--- src/rtl/fe_pkg.sv ---
// Shared GF(2^255 - 19) constants and helpers used by the field adder, subtractor and multiplier.
// Elements are N words of W bits, least-significant word first.
package fe_pkg;

    localparam int unsigned W    = 17;
    localparam int unsigned N    = 15;
    localparam int unsigned C    = 19;
    localparam int unsigned LOGN = 4;
    localparam int unsigned EW   = W * N;

    localparam logic [EW-1:0] P = {EW{1'b1}} - EW'(C - 1);

    typedef struct packed {
        logic [EW-1:0] a;
        logic [EW-1:0] b;
    } fe_pair_t;

    // Word i of P: only the lowest word differs from all-ones.
    function automatic logic [W-1:0] p_word(input logic [LOGN-1:0] i);
        if (i == '0) begin
            return W'((2 ** W) - C);
        end
        return {W{1'b1}};
    endfunction

endpackage

--- src/rtl/feadd_if.sv ---
// Start/done handshake and operand/result bus shared by the word-serial field units.
interface feadd_if;
    import fe_pkg::*;

    logic          start;
    logic [EW-1:0] a_in;
    logic [EW-1:0] b_in;
    logic          busy;
    logic          done;
    logic [EW-1:0] out;

    modport master (output start, a_in, b_in, input busy, done, out);
    modport slave  (input start, a_in, b_in, output busy, done, out);

endinterface

--- src/rtl/fe_word_addsub.sv ---
// One W-bit word of a + b (with carry) and of that sum minus the matching P word (with borrow).
module fe_word_addsub
    import fe_pkg::*;
(
    input  logic [W-1:0] a_w,
    input  logic [W-1:0] b_w,
    input  logic [W-1:0] p_w,
    input  logic         carry_in,
    input  logic         borrow_in,
    output logic [W-1:0] s_w,
    output logic         carry_out,
    output logic [W-1:0] t_w,
    output logic         borrow_out
);

    logic [W:0] s_full;
    logic [W:0] t_full;

    always_comb begin
        s_full     = {1'b0, a_w} + {1'b0, b_w} + (W+1)'(carry_in);
        t_full     = {1'b0, s_full[W-1:0]} - {1'b0, p_w} - (W+1)'(borrow_in);
        s_w        = s_full[W-1:0];
        carry_out  = s_full[W];
        t_w        = t_full[W-1:0];
        borrow_out = t_full[W];
    end

endmodule

--- src/rtl/feadd.sv ---
// Word-serial modular adder: out = (a + b) mod P, one W-bit word per clock, start/done handshake.
// Sum and sum-minus-P are built in parallel; the final carry/borrow picks the canonical one.
module feadd
    import fe_pkg::*;
(
    input  logic    clock,
    input  logic    reset_n,
    feadd_if.slave  bus
);

    localparam logic [0:0] IDLE = 1'b0;
    localparam logic [0:0] RUN  = 1'b1;

    logic [0:0]      state_q,  state_d;
    logic [LOGN-1:0] idx_q,    idx_d;
    fe_pair_t        op_q,     op_d;
    logic [EW-1:0]   sum_q,    sum_d;
    logic [EW-1:0]   diff_q,   diff_d;
    logic [EW-1:0]   out_q,    out_d;
    logic            carry_q,  carry_d;
    logic            borrow_q, borrow_d;
    logic            sel_q,    sel_d;
    logic            busy_q,   busy_d;
    logic            done_q,   done_d;

    logic [W-1:0] w_sum;
    logic [W-1:0] w_diff;
    logic         w_carry;
    logic         w_borrow;

    fe_word_addsub u_word (
        .a_w        (op_q.a[W-1:0]),
        .b_w        (op_q.b[W-1:0]),
        .p_w        (p_word(idx_q)),
        .carry_in   (carry_q),
        .borrow_in  (borrow_q),
        .s_w        (w_sum),
        .carry_out  (w_carry),
        .t_w        (w_diff),
        .borrow_out (w_borrow)
    );

    // Next-state and datapath update.
    always_comb begin
        state_d  = state_q;
        idx_d    = idx_q;
        op_d     = op_q;
        sum_d    = sum_q;
        diff_d   = diff_q;
        carry_d  = carry_q;
        borrow_d = borrow_q;
        sel_d    = sel_q;
        busy_d   = busy_q;
        done_d   = 1'b0;

        case (state_q)
            IDLE: begin
                if (bus.start) begin
                    op_d     = '{a: bus.a_in, b: bus.b_in};
                    idx_d    = '0;
                    carry_d  = 1'b0;
                    borrow_d = 1'b0;
                    busy_d   = 1'b1;
                    state_d  = RUN;
                end
            end
            RUN: begin
                op_d.a   = op_q.a >> W;
                op_d.b   = op_q.b >> W;
                sum_d    = {w_sum,  sum_q[EW-1:W]};
                diff_d   = {w_diff, diff_q[EW-1:W]};
                carry_d  = w_carry;
                borrow_d = w_borrow;
                idx_d    = idx_q + LOGN'(1);
                if (idx_q == LOGN'(N - 1)) begin
                    // No final borrow, or a carry out of bit 254, means a + b >= P.
                    sel_d   = w_carry | ~w_borrow;
                    done_d  = 1'b1;
                    busy_d  = 1'b0;
                    idx_d   = LOGN'(N);
                    state_d = IDLE;
                end
            end
            default: begin
                state_d = IDLE;
                idx_d   = LOGN'(N);
                busy_d  = 1'b0;
            end
        endcase

        out_d = sel_d ? diff_d : sum_d;
    end

    always_ff @(posedge clock or negedge reset_n) begin
        if (!reset_n) begin
            state_q  <= IDLE;
            idx_q    <= LOGN'(N);
            op_q     <= '0;
            sum_q    <= '0;
            diff_q   <= '0;
            out_q    <= '0;
            carry_q  <= 1'b0;
            borrow_q <= 1'b0;
            sel_q    <= 1'b0;
            busy_q   <= 1'b0;
            done_q   <= 1'b0;
        end else begin
            state_q  <= state_d;
            idx_q    <= idx_d;
            op_q     <= op_d;
            sum_q    <= sum_d;
            diff_q   <= diff_d;
            out_q    <= out_d;
            carry_q  <= carry_d;
            borrow_q <= borrow_d;
            sel_q    <= sel_d;
            busy_q   <= busy_d;
            done_q   <= done_d;
        end
    end

    assign bus.busy = busy_q;
    assign bus.done = done_q;
    assign bus.out  = out_q;

endmodule

--- src/flat_wrapper.sv ---
// flat-port wrapper written by rule: the top's interface ports become plain ports
module feadd_flat import fe_pkg::*;
  (clock, reset_n, bus_start, bus_a_in, bus_b_in, bus_busy, bus_done, bus_out);
  feadd_if bus_i ();
  input  logic clock;
  input  logic reset_n;
  input wire logic [$bits(bus_i.start)-1:0] bus_start;
  input wire logic [$bits(bus_i.a_in)-1:0] bus_a_in;
  input wire logic [$bits(bus_i.b_in)-1:0] bus_b_in;
  output wire logic [$bits(bus_i.busy)-1:0] bus_busy;
  output wire logic [$bits(bus_i.done)-1:0] bus_done;
  output wire logic [$bits(bus_i.out)-1:0] bus_out;
  assign bus_i.start = bus_start;
  assign bus_i.a_in = bus_a_in;
  assign bus_i.b_in = bus_b_in;
  assign bus_busy = bus_i.busy;
  assign bus_done = bus_i.done;
  assign bus_out = bus_i.out;
  feadd u_core (.clock(clock), .reset_n(reset_n), .bus(bus_i));
endmodule
--- config.mk ---
export PLATFORM = asap7
export DESIGN_NAME = feadd_flat
export DESIGN_NICKNAME = d
export VERILOG_FILES = /design/src/rtl/fe_pkg.sv /design/src/rtl/feadd_if.sv /design/src/rtl/fe_word_addsub.sv /design/src/rtl/feadd.sv /design/src/flat_wrapper.sv
export SDC_FILE = /design/constraint.sdc
export NUM_CORES = 2
export LEC_CHECK = 0
export ABC_AREA = 1
export BUFFER_PORTS_ARGS = -buffer_cell BUFx2_ASAP7_75t_R
export CAP_MARGIN = 20
export CELL_PAD_IN_SITES_DETAIL_PLACEMENT = 2
export CELL_PAD_IN_SITES_GLOBAL_PLACEMENT = 2
export CORE_MARGIN = 1.2
export CORE_UTILIZATION = 45
export CORNER = TC
export CTS_CLUSTER_DIAMETER = 15
export DETAILED_ROUTE_END_ITERATION = 10
export PLACE_DENSITY = 0.88
export SLEW_MARGIN = 5
export SYNTH_ARGS = -nofsm -noshare
export SYNTH_HDL_FRONTEND = slang
export SYNTH_SLANG_ARGS = --single-unit
--- constraint.sdc ---
# times in ps, capacitances in fF
create_clock -name clock -period 1350 [get_ports clock]
set_input_delay 270 -clock clock [delete_from_list [all_inputs] [get_ports clock]]
set_output_delay 270 -clock clock [all_outputs]
set_load 3 [all_outputs]
**Word-level counts from Yosys, hierarchy flattened**

Index checks and enable logic that the tools add are counted.

- Output and inout bits: 257
- Bits of input ports: 513
- Register bits: 1285
- Logic and storage cells: 49

- Bitwise operators: 3
- Reduce and logical (&&, ||, !) cells: 2
- Equality and inequality tests: 3
- Mux-type cells: 24
- Add/subtract/negate cells: 5

Operator list:

| kind | number |
|---|---|
| case mux 510 bit (2 select lines) | 1 |
| two-way mux 255 bit | 3 |
| two-way mux 510 bit | 1 |
| two-way mux 17 bit | 2 |
| adder 17 x 17 -> 18 bit | 1 |
| adder 18 x 1 -> 18 bit | 1 |
| subtractor 17 x 17 -> 18 bit | 1 |
| subtractor 18 x 1 -> 18 bit | 1 |
| two-way mux 1 bit | 10 |
| two-way mux 4 bit | 2 |
| case mux 1 bit (2 select lines) | 4 |
| case mux 4 bit (2 select lines) | 1 |
| adder 4 x 1 -> 4 bit, second input constant | 1 |
| == test 4 bit, second input constant | 1 |
| logical NOT 4 bit | 1 |
| != test 2 bit, second input constant | 2 |
| NOT 1 bit | 2 |
| AND reduction 2 bit | 1 |
| bitwise OR 1 bit | 1 |

**Longest topological paths before layout**

- Depth in word-level cells: 10
- Depth in mapped cells: 22
- Gate-level depth less buffers: 19

**Hierarchy**

From an unflattened synthesis, not the netlist that was laid out.

- Cell total of the unflattened synthesis: 5741
- Area, all modules: 896.830 um^2

By module, submodules not included:

| module | area each (um^2) | cells an instance | instances | sequential area each (um^2) |
|---|---|---|---|---|
| feadd | 847.944 | 5256 | 1 | 487.118 |
| fe_word_addsub | 48.887 | 485 | 1 | 0.000 |

**Worst setup path before layout**

Ideal clock, no wire load.

- Path type: reg-to-reg
- Start point: reg u_core.op_q[0] (netlist bit)
- End point: reg u_core.out_q[100], in the netlist u_core.bus.out[100]
- Arrival: 569.7 ps
- Setup slack: 759.1 ps
- Setup time: 21.2 ps
- Buffers on the path: 3
- Period minus slack after synthesis: 590.9 ps
- Stages on the path, launching flop included: 23
- Data required time: 1328.8 ps
- Cells stage by stage: DFFASRHQNx1 -> FAx1 -> INVx1 -> AOI21x1 -> INVx1 -> AOI21x1 -> AOI21x1 -> INVx1 -> NAND2x1 -> NAND2x1 -> AO221x1 -> OAI21x1 -> FAx1 -> NAND2x1 -> OR4x1 -> INVx1 -> NAND2x1 -> AOI21x1 -> BUFx3 -> BUFx4f -> BUFx3 -> NAND2x1 -> NAND2x2

- Cells in the longest elaborated chain, start to end: 9

Ends and longest elaborated chain:

| what | line | source |
|---|---|---|
| start: declaration | feadd.sv:16 | `fe_pair_t op_q, op_d;` |
| start signal: assignment | feadd.sv:110 | `op_q <= op_d;` |
| adder 17 x 17 -> 18 bit (*) | fe_word_addsub.sv:20 | `s_full = {1'b0, a_w} + {1'b0, b_w} + (W+1)'(carry_in);` |
| adder 18 x 1 -> 18 bit (*) | fe_word_addsub.sv:20 |  |
| subtractor 17 x 17 -> 18 bit | fe_word_addsub.sv:21 | `t_full = {1'b0, s_full[W-1:0]} - {1'b0, p_w} - (W+1)'(borrow_in);` |
| subtractor 18 x 1 -> 18 bit | fe_word_addsub.sv:21 |  |
| NOT 1 bit | feadd.sv:77 | `sel_d = w_carry \| ~w_borrow;` |
| bitwise OR 1 bit (*) | feadd.sv:77 |  |
| two-way mux 1 bit (*) | feadd.sv:75 | `if (idx_q == LOGN'(N - 1)) begin` |
| two-way mux 1 bit (*) | feadd.sv:56 | `case (state_q)` |
| two-way mux 255 bit (*) | feadd.sv:91 | `out_d = sel_d ? diff_d : sum_d;` |
| via u_core.out_d[100] | feadd.sv:19 | `logic [EW-1:0] out_q, out_d;` |
| end signal: assignment | feadd.sv:113 | `out_q <= out_d;` |
| end: declaration | feadd.sv:19 |  |

Mark *: on every way through the listed nets, which the timed path passes. The rest lies on a longest branch.
A chain may end at the register's enable or synchronous reset.

**Final worst setup path**

- Start point: reg u_core.op_q[0] (netlist bit)
- End point: reg u_core.out_q[158], in the netlist u_core.bus.out[158]

Same word-level chain as after synthesis.

==> report_table.html <==
<table>
<tr><th>Metric</th><th>Value</th></tr>
<tr><th colspan="2">Floorplanning</th></tr>
<tr><td>Core area</td><td>1950 um^2</td></tr>
<tr><td>Die extent in x</td><td>46.7 um</td></tr>
<tr><td>Total die area</td><td>2180 um^2</td></tr>
<tr><td>Initial Utilization</td><td>45.4%</td></tr>
<tr><td>Die boundary height</td><td>46.7 um</td></tr>
<tr><td>FP Rows</td><td>163</td></tr>
<tr><td>Number of top-level pins</td><td>770</td></tr>
<tr><th colspan="2">Setup path</th></tr>
<tr><td>WP data arrival</td><td>889 ps</td></tr>
<tr><td>Critical Path RT</td><td>1425 ps</td></tr>
<tr><td>Critical path capture point type</td><td>flip-flop</td></tr>
<tr><td>Sort of element at the start of the critical path</td><td>flip-flop</td></tr>
<tr><td>Biggest fanout along the worst timing path</td><td>44</td></tr>
<tr><td>Path type of the worst setup path</td><td>reg -&gt; reg</td></tr>
<tr><th colspan="2">Clock tree</th></tr>
<tr><td>H-tree Lvls</td><td>3</td></tr>
<tr><td>Setup Fix Bufs, Post-CTS</td><td>0</td></tr>
<tr><td>TritonCTS clock tree</td><td>built</td></tr>
<tr><td>Total CTS buffers</td><td>72</td></tr>
<tr><td>Insertion delay of the later-clocked pin in the worst-skew pair</td><td>99 ps</td></tr>
<tr><td>Total of hold buffers inserted after clock tree synthesis</td><td>0</td></tr>
<tr><td>Num Clock Sinks</td><td>1285</td></tr>
<tr><td>Maximum clock insertion buffer count</td><td>3</td></tr>
<tr><td>Post-cts sizing count</td><td>0</td></tr>
<tr><td>Clock-pin slew of the registers on the worst-case setup and hold paths</td><td>16 ps</td></tr>
<tr><td>Root buffer selected by CTS</td><td>BUFx16f_ASAP7_75t_R</td></tr>
<tr><th colspan="2">Timing</th></tr>
<tr><td>Final count of hold timing violations</td><td>0</td></tr>
<tr><td>Final Critical Period</td><td>814 ps</td></tr>
<tr><td>Fmax</td><td>1.23 GHz</td></tr>
<tr><td>Final Max Slew Viols</td><td>105</td></tr>
<tr><td>Slew headroom</td><td>-30.7%</td></tr>
<tr><td>Unrepaired setup endpoints after global routing</td><td>false</td></tr>
<tr><td>Part of the cycle the worst path needs</td><td>60.3%</td></tr>
<tr><td>Setup TNS</td><td>0 ps</td></tr>
<tr><td>Transition time of the tightest slew-check pin</td><td>418 ps</td></tr>
<tr><td>Setup violation total in the final timing report</td><td>0</td></tr>
<tr><td>Fin Clk Skew</td><td>10.9 ps</td></tr>
<tr><th colspan="2">Global routing</th></tr>
<tr><td>Total global routing overflow</td><td>0</td></tr>
<tr><td>M4 demand-to-capacity share in global routing</td><td>4.37%</td></tr>
<tr><td>Global-route wire length before repair</td><td>34.0 mm</td></tr>
<tr><td>Layer with the highest usage</td><td>M2</td></tr>
<tr><td>Largest net degree at the start of global routing</td><td>235</td></tr>
<tr><td>Total global routing track utilization</td><td>12.5%</td></tr>
<tr><td>GRT M2 Usage</td><td>27.3%</td></tr>
<tr><td>Number of global-route vias before repair</td><td>55600</td></tr>
<tr><td>GR Util M3</td><td>26.6%</td></tr>
<tr><th colspan="2">Layout</th></tr>
<tr><td>Final Instance Area</td><td>1030 um^2</td></tr>
<tr><td>Number of nets at the end of the flow</td><td>7870</td></tr>
<tr><td>Non-filler instance count after layout</td><td>7813</td></tr>
<tr><td>Fill cell count</td><td>12200</td></tr>
<tr><td>Area growth from synthesis to layout</td><td>16.1%</td></tr>
<tr><td>Diodes inserted</td><td>0</td></tr>
<tr><td>Layout cell share with drive strength beyond 1</td><td>24.9%</td></tr>
<tr><th colspan="2">Power and ir drop</th></tr>
<tr><td>Leakage power of the design</td><td>664 nW</td></tr>
<tr><td>Areal power density over the cells</td><td>5970 nW/um^2</td></tr>
<tr><td>Worst vdd ir</td><td>3.55 mV</td></tr>
<tr><td>Total power draw</td><td>6.13 mW</td></tr>
<tr><th colspan="2">Status</th></tr>
<tr><td>Violations in the final reports</td><td>slew limit</td></tr>
<tr><td>Status</td><td>complete, but fails checks</td></tr>
<tr><th colspan="2">Synthesis</th></tr>
<tr><td>Part of the Yosys area used for sequential elements</td><td>55.1%</td></tr>
<tr><td>Seq cells post-synth</td><td>1285</td></tr>
<tr><td>Number of warnings printed during yosys synthesis</td><td>1</td></tr>
<tr><td>Most area-consuming cells after synthesis</td><td>DFFASRHQNx1_ASAP7_75t_R (55%), AO22x1_ASAP7_75t_R (7.6%), AOI21x1_ASAP7_75t_R (6.7%)</td></tr>
<tr><td>Distinct cell type count after synthesis</td><td>34</td></tr>
<tr><td>Post-Syn Area per Cell</td><td>0.160 um^2</td></tr>
<tr><td>Area of the mapped netlist</td><td>884 um^2</td></tr>
<tr><td>Area share of the leading cell type in the synthesized netlist</td><td>55.1%</td></tr>
<tr><td>Area leader, netlist</td><td>DFFASRHQNx1_ASAP7_75t_R</td></tr>
<tr><td>Cell count after synthesis</td><td>5508</td></tr>
<tr><th colspan="2">Routing</th></tr>
<tr><td>Remaining DRCs</td><td>0</td></tr>
<tr><td>Starting DRC count in detailed routing</td><td>1487</td></tr>
<tr><td>Average wire length per cell after detail routing</td><td>2.97 um</td></tr>
<tr><td>M3 routed wirelength</td><td>11.9 mm</td></tr>
<tr><td>First-pass detailed-route iteration total</td><td>4</td></tr>
<tr><td>Final routed wirelength across all metal layers</td><td>23.2 mm</td></tr>
<tr><td>Length of routed wiring on M2</td><td>8.05 mm</td></tr>
<tr><td>Remaining number of nets flagged by the antenna check after routing</td><td>0</td></tr>
<tr><td>Number of vias per cell after detailed routing</td><td>7.28</td></tr>
<tr><td>Vias</td><td>56900</td></tr>
<tr><td>Routed length on M4</td><td>2.38 mm</td></tr>
<tr><th colspan="2">Placement</th></tr>
<tr><td>Final HPWL from detailed placement</td><td>16.8 mm</td></tr>
<tr><td>Number of placed instances, taps included</td><td>7680</td></tr>
<tr><td>Cell area reported after detailed placement</td><td>985 um^2</td></tr>
<tr><td>Final GP Congestion</td><td>0.570</td></tr>
<tr><td>Number of buffers added on ports</td><td>769</td></tr>
<tr><th colspan="2">Hold path</th></tr>
<tr><td>Type of the tightest min-delay check</td><td>reg -&gt; reg</td></tr>
<tr><th colspan="2">Flow run</th></tr>
<tr><td>Max-capacitance violation count</td><td>0</td></tr>
</table>
[power by group]
part           switching [mW]  total [mW]  internal [mW]
Combinational            1.82        2.97           1.15
Sequential              0.309        2.15           1.84
Clock                   0.409        1.01          0.599
[layout by cell type, fill, tap and decap left out, types with 2 or more instances in the layout]
| cell | Yosys | final |
|---|---|---|
| INVx4_ASAP7_75t_R | 0 | 4 |
| BUFx10_ASAP7_75t_R | 0 | 15 |
| DFFASRHQNx1_ASAP7_75t_R | 1285 | 1285 |
| OA21x2_ASAP7_75t_R | 7 | 7 |
| NOR3x1_ASAP7_75t_R | 2 | 2 |
| BUFx6f_ASAP7_75t_R | 3 | 19 |
| AND3x1_ASAP7_75t_R | 2 | 2 |
| AOI21x1_ASAP7_75t_R | 510 | 510 |
| INVx2_ASAP7_75t_R | 4 | 4 |
| AND4x1_ASAP7_75t_R | 2 | 2 |
| FAx1_ASAP7_75t_R | 4 | 4 |
| AND2x2_ASAP7_75t_R | 496 | 496 |
| NAND2x2_ASAP7_75t_R | 338 | 338 |
| INVx8_ASAP7_75t_R | 0 | 3 |
| XOR2x2_ASAP7_75t_R | 32 | 32 |
| OR3x1_ASAP7_75t_R | 4 | 4 |
| OAI21x1_ASAP7_75t_R | 49 | 49 |
| INVx5_ASAP7_75t_R | 0 | 3 |
| MAJx2_ASAP7_75t_R | 3 | 3 |
| XNOR2x2_ASAP7_75t_R | 11 | 11 |
| NOR2x1_ASAP7_75t_R | 76 | 76 |
| AO22x1_ASAP7_75t_R | 513 | 513 |
| BUFx16f_ASAP7_75t_R | 0 | 10 |
| XNOR2x1_ASAP7_75t_R | 2 | 2 |
| OAI22x1_ASAP7_75t_R | 5 | 5 |
| BUFx3_ASAP7_75t_R | 24 | 21 |
| NAND2x1_ASAP7_75t_R | 468 | 468 |
| BUFx2_ASAP7_75t_R | 286 | 786 |
| INVx3_ASAP7_75t_R | 0 | 3 |
| INVx1_ASAP7_75t_R | 830 | 829 |
| NAND3x1_ASAP7_75t_R | 10 | 10 |
| AO21x1_ASAP7_75t_R | 512 | 512 |
| BUFx24_ASAP7_75t_R | 0 | 71 |
| TIEHIx1_ASAP7_75t_R | 1 | 1285 |
| BUFx8_ASAP7_75t_R | 0 | 13 |
[path summary, 6_finish.rpt]
check	startpoint	to	slack, ps	cells past startpoint
worst max-delay path	u_core.op_q[0]	u_core.bus.out[158]	536	19
worst min-delay path	u_core.diff_q[228]	u_core.diff_q[211]	53	1
worst max register to register	u_core.op_q[0]	u_core.bus.out[158]	536	19
worst min register to register	u_core.diff_q[228]	u_core.diff_q[211]	53	1
max in group asynchronous	reset_n	u_core.bus.out[22]	767	3
min in group asynchronous	reset_n	u_core.diff_q[135]	186	1
[cell usage after synthesis]
master and n:
AND3x1_ASAP7_75t_R 2, AO22x1_ASAP7_75t_R 513, OR3x1_ASAP7_75t_R 4, XNOR2x2_ASAP7_75t_R 11
AO221x1_ASAP7_75t_R 1, AND2x2_ASAP7_75t_R 496, DFFASRHQNx1_ASAP7_75t_R 1285, NOR2x2_ASAP7_75t_R 1
MAJx2_ASAP7_75t_R 3, OR4x1_ASAP7_75t_R 1, BUFx4f_ASAP7_75t_R 2, AND4x1_ASAP7_75t_R 2
NOR2x1_ASAP7_75t_R 76, XOR2x2_ASAP7_75t_R 32, BUFx12f_ASAP7_75t_R 22, NOR3x1_ASAP7_75t_R 2
OA211x2_ASAP7_75t_R 1, AO21x1_ASAP7_75t_R 512, XNOR2x1_ASAP7_75t_R 2, BUFx2_ASAP7_75t_R 286
BUFx3_ASAP7_75t_R 24, AOI211x1_ASAP7_75t_R 1, NAND2x2_ASAP7_75t_R 338, BUFx6f_ASAP7_75t_R 3
AOI21x1_ASAP7_75t_R 510, INVx2_ASAP7_75t_R 4, NAND2x1_ASAP7_75t_R 468, NAND3x1_ASAP7_75t_R 10
TIEHIx1_ASAP7_75t_R 1, FAx1_ASAP7_75t_R 4, OA21x2_ASAP7_75t_R 7, OAI22x1_ASAP7_75t_R 5
INVx1_ASAP7_75t_R 830, OAI21x1_ASAP7_75t_R 49
[logic make-up (layout without fill, tap and decap cells)]
family / after synthesis / after routing / synth area share (%)
XOR/XNOR: 45 / 45 / 0.820
buffers and inverters: 1171 / 1784 / 7.46
AND/OR/NAND/NOR: 1400 / 1400 / 16.2
flip-flops: 1285 / 1285 / 55.1
AO/OA/AOI/OAI: 1599 / 1599 / 20.3
adder cells (fa/ha/maj): 7 / 7 / 0.137
other: 1 / 1285 / 0.00495
[through the flow]
stage	setup slack (ps)	hold WS, ps	util [%]
final	536	52.8	52.7
after global routing	516	53.3	52.7
after CTS	552	50.6	52.6
after detailed placement	568	58.6	50.6
after global placement	590	57.7	50.6
after floorplan	759	56.6	-
[worst max-delay path, cell delays in order (launching register included)]
cell and delay [ps]:
DFFASRHQNx1_ASAP7_75t_R 71, FAx1_ASAP7_75t_R 45, INVx1_ASAP7_75t_R 31, AOI21x1_ASAP7_75t_R 23
INVx1_ASAP7_75t_R 15, AOI21x1_ASAP7_75t_R 27, AOI21x1_ASAP7_75t_R 22, INVx1_ASAP7_75t_R 15
NAND2x1_ASAP7_75t_R 11, NAND2x1_ASAP7_75t_R 14, AO221x1_ASAP7_75t_R 30, OAI21x1_ASAP7_75t_R 15
FAx1_ASAP7_75t_R 94, NAND2x1_ASAP7_75t_R 34, OR4x1_ASAP7_75t_R 26, OAI21x1_ASAP7_75t_R 19
NAND2x2_ASAP7_75t_R 81, BUFx6f_ASAP7_75t_R 71, NAND2x2_ASAP7_75t_R 27, NAND2x2_ASAP7_75t_R 17
[flip-flops by register name (all words and copies together), names as in the netlist]
| name | flops |
|---|---|
| u_core.bus.busy | 1 |
| u_core.sel_q | 1 |
| u_core.borrow_q | 1 |
| u_core.sum_q | 255 |
| u_core.idx_q | 4 |
| u_core.bus.done | 1 |
| u_core.op_q | 510 |
| u_core.state_q | 1 |
| u_core.diff_q | 255 |
| u_core.bus.out | 255 |
| u_core.carry_q | 1 |
[metal layers]
metal | up-vias | part of all wire, %
M7 | - | 0.017
M6 | 2 | 0.0086
M5 | 8 | 3.8
M4 | 498 | 10
M3 | 3015 | 51
M2 | 33400 | 35
M1 | 19900 | -
[cell type report]
class | instances | area [um^2] | area share, %
tie cells | 1285 | 56.2 | 5.48
multi-input cells | 3051 | 331 | 32.2
clock buffers | 111 | 36.2 | 3.52
well taps | 408 | 11.9 | 1.16
flip-flops and latches | 1285 | 487 | 47.5
inverters | 834 | 36.6 | 3.56
clock inverters | 15 | 2.10 | 0.205
repair buffers | 824 | 65.3 | 6.37
No activity file was read; power rests on OpenSTA's default activity.
